[src/rtl/led_pattern_gen_if.sv]
// LED pattern generator control/status bundle: enable and mode in, LED drive and tick out.
interface led_pattern_gen_if #(
  parameter int unsigned N_LEDS = 4
);
  logic              en;
  logic [1:0]        mode;
  logic [N_LEDS-1:0] led;
  logic              tick;

  modport master (output en, output mode, input led, input tick);
  modport slave  (input en, input mode, output led, output tick);
endinterface

[src/rtl/led_pattern_gen.sv]
// Prescaled LED pattern generator: blink, binary count, chase and PWM breathe
// patterns advanced on each prescaler wrap, with enable/freeze and runtime mode select.
module led_pattern_gen #(
  parameter int unsigned          CNT_WIDTH = 24,
  parameter logic [CNT_WIDTH-1:0] INIT      = '0,
  parameter int unsigned          N_LEDS    = 4,
  parameter int unsigned          PWM_BITS  = 4
) (
  input logic             clk,
  input logic             rst,
  led_pattern_gen_if.slave bus
);

  typedef enum logic [1:0] {
    BLINK   = 2'd0,
    COUNT   = 2'd1,
    CHASE   = 2'd2,
    BREATHE = 2'd3
  } mode_e;

  logic [CNT_WIDTH-1:0] cnt;
  logic                 blink;
  logic [N_LEDS-1:0]    step;
  logic [N_LEDS-1:0]    chase;
  logic [PWM_BITS-1:0]  pwm_cnt;
  logic [PWM_BITS-1:0]  duty;
  logic                 duty_up;
  mode_e                mode_q;

  logic                 wrap;
  logic                 mode_chg;
  logic                 duty_up_nxt;
  logic [PWM_BITS-1:0]  duty_nxt;
  logic [N_LEDS-1:0]    led_nxt;

  // Wrap detect, triangle duty stepping and pattern decode of the current state.
  always_comb begin
    wrap        = 1'b0;
    mode_chg    = 1'b0;
    duty_up_nxt = duty_up;
    duty_nxt    = duty;
    led_nxt     = '0;

    wrap     = bus.en && (cnt == '1);
    mode_chg = (mode_e'(bus.mode) != mode_q);

    // Direction flips at the endpoints so each endpoint is visited only once.
    duty_up_nxt = duty_up ? (duty != '1) : (duty == '0);
    duty_nxt    = duty_up_nxt ? duty + PWM_BITS'(1) : duty - PWM_BITS'(1);

    unique case (mode_q)
      BLINK:   led_nxt = {N_LEDS{blink}};
      COUNT:   led_nxt = step;
      CHASE:   led_nxt = chase;
      BREATHE: led_nxt = {N_LEDS{pwm_cnt < duty}};
      default: led_nxt = '0;
    endcase
  end

  always_ff @(posedge clk) begin
    if (rst) begin
      cnt      <= INIT;
      bus.tick <= 1'b0;
      bus.led  <= '0;
      blink    <= 1'b0;
      step     <= '0;
      chase    <= N_LEDS'(1);
      pwm_cnt  <= '0;
      duty     <= '0;
      duty_up  <= 1'b1;
      mode_q   <= BLINK;
    end else begin
      mode_q   <= mode_e'(bus.mode);
      bus.tick <= wrap;

      if (bus.en) begin
        cnt     <= cnt + CNT_WIDTH'(1);
        pwm_cnt <= pwm_cnt + PWM_BITS'(1);
        bus.led <= led_nxt;
      end

      // A mode change restarts the pattern and takes priority over a coincident wrap.
      if (mode_chg) begin
        blink   <= 1'b0;
        step    <= '0;
        chase   <= N_LEDS'(1);
        pwm_cnt <= '0;
        duty    <= '0;
        duty_up <= 1'b1;
      end else if (wrap) begin
        blink   <= ~blink;
        step    <= step + N_LEDS'(1);
        chase   <= {chase[N_LEDS-2:0], chase[N_LEDS-1]};
        duty    <= duty_nxt;
        duty_up <= duty_up_nxt;
      end
    end
  end

endmodule

[src/flat_wrapper.sv]
// flat-port wrapper written by rule: the top's interface ports become plain ports
module led_pattern_gen_flat 
#(
  parameter int unsigned          CNT_WIDTH = 24,
  parameter logic [CNT_WIDTH-1:0] INIT      = '0,
  parameter int unsigned          N_LEDS    = 4,
  parameter int unsigned          PWM_BITS  = 4
)
  (clk, rst, bus_en, bus_mode, bus_led, bus_tick);
  led_pattern_gen_if #(.N_LEDS(N_LEDS)) bus_i ();
  input logic clk;
  input logic rst;
  input wire logic [$bits(bus_i.en)-1:0] bus_en;
  input wire logic [$bits(bus_i.mode)-1:0] bus_mode;
  output wire logic [$bits(bus_i.led)-1:0] bus_led;
  output wire logic [$bits(bus_i.tick)-1:0] bus_tick;
  assign bus_i.en = bus_en;
  assign bus_i.mode = bus_mode;
  assign bus_led = bus_i.led;
  assign bus_tick = bus_i.tick;
  led_pattern_gen #(.CNT_WIDTH(CNT_WIDTH), .INIT(INIT), .N_LEDS(N_LEDS), .PWM_BITS(PWM_BITS)) u_core (.clk(clk), .rst(rst), .bus(bus_i));
endmodule
[config.mk]
export PLATFORM = asap7
export DESIGN_NAME = led_pattern_gen_flat
export DESIGN_NICKNAME = d
export VERILOG_FILES = /design/src/rtl/led_pattern_gen_if.sv /design/src/rtl/led_pattern_gen.sv /design/src/flat_wrapper.sv
export SDC_FILE = /design/constraint.sdc
export NUM_CORES = 1
export LEC_CHECK = 0
export BUFFER_PORTS_ARGS = -buffer_cell BUFx3_ASAP7_75t_R
export CELL_PAD_IN_SITES_DETAIL_PLACEMENT = 0
export CELL_PAD_IN_SITES_GLOBAL_PLACEMENT = 1
export CORE_AREA = 1 1 9.5 9.7
export CORNER = WC
export DETAILED_ROUTE_END_ITERATION = 8
export DIE_AREA = 0 0 10.5 10.7
export PLACE_DENSITY_LB_ADDON = 0.1
export SLEW_MARGIN = 20
export SYNTH_ARGS = -nofsm -noshare
export SYNTH_HDL_FRONTEND = slang
export SYNTH_SLANG_ARGS = --single-unit
[constraint.sdc]
# times in ps, capacitances in fF
create_clock -name clk -period 540 [get_ports clk]
set_input_delay 108 -clock clk [delete_from_list [all_inputs] [get_ports clk]]
set_output_delay 108 -clock clk [all_outputs]
set_load 2 [all_outputs]
==> qor.txt <==
FINISH
----------------------------------------------------------------------------------
Final standard cell area without fillers                                37.6 sq um
Layout cell share with drive strength beyond 1                               0.303
Final #Nets                                                                    270
Layout fillers                                                                 377
Synthesis-to-layout area growth                                              6.54%
Diodes inserted                                                                  0

SYNTH
----------------------------------------------------------------------------------
Main flop type after synthesis                                        DFFHQNx1_ASAP7_75t_R
Post-synthesis sequential area ratio                                         0.405
Share of the synthesized area in the top cell type                           0.405
Most repeated cell in the gate-level netlist after synthesis          DFFHQNx1_ASAP7_75t_R
Area of the mapped netlist                                              35.3 sq um
Number of synthesized register bits                                             49
Count of unique library cells instantiated by Yosys                             28
Number of nets in the synthesized netlist                                      267
Largest cells by area after synthesis                                 DFFHQNx1_ASAP7_75t_R, OR3x1_ASAP7_75t_R, AND3x1_ASAP7_75t_R
Count of warnings emitted by yosys                                               1
Synth top cells by count                                              DFFHQNx1_ASAP7_75t_R, OR3x1_ASAP7_75t_R, AND3x1_ASAP7_75t_R, INVx1_ASAP7_75t_R, BUFx2_ASAP7_75t_R
Share of synthesized flip-flops with an asynchronous set or reset                0
Most area-hungry cell type in the Yosys netlist                       DFFHQNx1_ASAP7_75t_R
Post-synthesis cell count                                                      260
Synthesized area divided by synthesized cell count                     0.136 sq um

FLOORPLANNING
----------------------------------------------------------------------------------
Starting Density                                                             0.500
Area of the die                                                          112 sq um
Total I/O pin count                                                             10
Die outline height                                                         10.7 um
Horizontal extent of the die                                               10.5 um
Core Region                                                             70.5 sq um
Row Count                                                                       31

ROUTE
----------------------------------------------------------------------------------
Final routed DRC violation total                                                 0
Total via count after detailed routing                                        2179
Iter 0 DRT Violations                                                           51
Via count normalized by instance count                                        6.68
Routed length on M2                                                         230 um
Remaining number of nets flagged by the antenna check after routing              0
Wire length on M3                                                           271 um
Total wire length after detailed routing                                    541 um
Length of the first detailed-routing pass in iterations                          4
Routed length on M4                                                          30 um
Routed length per instance                                                 1.66 um

TIMING
----------------------------------------------------------------------------------
Transition time of the tightest slew-check pin                              152 ps
Aggregate negative setup slack                                                0 ps
Max transition margin                                                        0.526
Endpoints failing setup                                                          0
Max Transition Viols Final                                                       0
Worst clock skew                                                           11.9 ps
Worst hold-check slack                                                     34.2 ps
FMAX                                                                      2070 MHz
Period Utilization, post-route                                               0.894
Hold Vio Cnt, Final                                                              0
Unrepaired setup endpoints after global routing                              false
Final period demand of the worst path                                       483 ps

PLACED DESIGN
----------------------------------------------------------------------------------
Final HPWL DP                                                               399 um
Routability Congestion                                                       0.545
Placed instance area                                                    36.8 sq um
Port Buf Inserts                                                                 9

GLOBAL ROUTE
----------------------------------------------------------------------------------
GRT Residual Overflow                                                            0
First-pass GRT wire length                                                  913 um
Total global-route track usage                                              0.0627
Vias in the first global route                                                2012
Pin count of the biggest net entering global routing                            26

CLOCKING
----------------------------------------------------------------------------------
Sink count of the clock tree                                                    49
Clock insertion delay at the later pin of the skew report                    86 ps
# resized after CTS                                                              0
Cts bufs inserted                                                                5
Buffers from clock root to sink, at most                                         2
Number of setup buffers added after CTS                                          0
Root buffer cell                                                      BUFx2_ASAP7_75t_R
Clock transition at the registers of the reported paths                      71 ps
CTS tree                                                                     built
Number of levels in the clock H-tree                                             2
Number of hold-repair buffers added at the cts stage                             0

SETUP PATH
----------------------------------------------------------------------------------
Kind of start point of the critical path                                      flop
Critical Path RT                                                            604 ps
Worst-path maximum fanout                                                       10
Element type at the critical path end                                         flop
Critical path type                                                    flop to flop
Arrival time of the worst setup path                                        547 ps

STATUS
----------------------------------------------------------------------------------
Run status                                                            finished clean

POWER AND IR DROP
----------------------------------------------------------------------------------
Total power                                                             0.000140 W
Leakage                                                                     441 nW
Worst IR drop on VDD                                                    0.000944 V
Pwr Density                                                           3720 nW/um^2

FLOW RUN
----------------------------------------------------------------------------------
Max-capacitance violation count                                                  0

MIN PATH
----------------------------------------------------------------------------------
Type of the tightest min-delay check                                  input port to flop

cell usage in the layout (no fill, tap or decap), drive strengths merged, types with 9 or more instances in the layout:
master,instances
OR4,12
OR2,13
BUF,21
AND2,11
INV,22
NAND2,9
AND3,22
OA21,10
OAI21,14
OR3,28
DFFHQN,49
power by group:
| part | internal, W | switching [W] |
|---|---|---|
| registers | 0.0000849 | 0.000000929 |
| clock network | 0.0000188 | 0.0000268 |
| logic | 0.00000374 | 0.00000406 |
routing by layer:
layer | GRT usage | part of all wire | vias to the layer above
M5 | 0.0164 | 0.017 | 0
M7 | 0 | 0 | -
M2 | 0.137 | 0.43 | 1187
M4 | 0.0173 | 0.055 | 11
M6 | 0 | 0 | 0
M1 | - | - | 910
M3 | 0.132 | 0.50 | 71
final timing paths:
check,slack [ps],depth (start not counted),end,from
max,57,5,u_core.chase[1]$_SDFFE_PP0P_,u_core.cnt[7]$_SDFFE_PP0P_
min,34,2,u_core.cnt[23]$_SDFFE_PP0P_,rst
max reg2reg,57,5,u_core.chase[1]$_SDFFE_PP0P_,u_core.cnt[7]$_SDFFE_PP0P_
min reg2reg,81,1,u_core.cnt[19]$_SDFFE_PP0P_,u_core.cnt[19]$_SDFFE_PP0P_
state kept, by name (all words and copies together), names as in the netlist:
register	cells
u_core.cnt	24
u_core.bus.led	4
u_core.duty	4
u_core.mode_q	2
u_core.blink	1
u_core.pwm_cnt	4
u_core.bus.tick	1
u_core.chase	4
u_core.duty_up	1
u_core.step	4
cells by family (layout without fill, tap and decap cells):
logic type,Yosys count,in the layout,share of synthesized area
DFF,49,49,0.405
adders and majority gates,2,2,0.0116
AOI/OAI and AO/OA,57,57,0.199
xor gates and xnor gates,11,11,0.0500
and+or+nand+nor,102,102,0.268
buffers and inverters,39,43,0.0666
metrics by stage:
| step | util | cells | setup WS, ps |
|---|---|---|---|
| after floorplan | - | 260 | 56.6 |
| after global placement | 0.521 | 318 | 61.0 |
| after detailed placement | 0.521 | 318 | 64.9 |
| after CTS | 0.533 | 326 | 55.9 |
| after global routing | 0.533 | 326 | 38.7 |
| final | 0.533 | 326 | 57.1 |
layout make-up:
| cell class | count | area (sq um) | area share |
|---|---|---|---|
| inverters | 22 | 0.962 | 0.0256 |
| repair buffers | 13 | 1.08 | 0.0287 |
| multi-input cells | 172 | 18.6 | 0.496 |
| flip-flops and latches | 49 | 14.3 | 0.380 |
| well taps | 62 | 1.81 | 0.0481 |
| clock buffers | 8 | 0.802 | 0.0214 |
worst max-delay path, cell delays in order, from the launching register on:
cell	delay, ps
DFFHQNx1_ASAP7_75t_R	110
OR5x1_ASAP7_75t_R	98
OR4x1_ASAP7_75t_R	82
OR3x1_ASAP7_75t_R	92
OA21x2_ASAP7_75t_R	57
AOI211x1_ASAP7_75t_R	21
(Power assumes the default switching activity.)
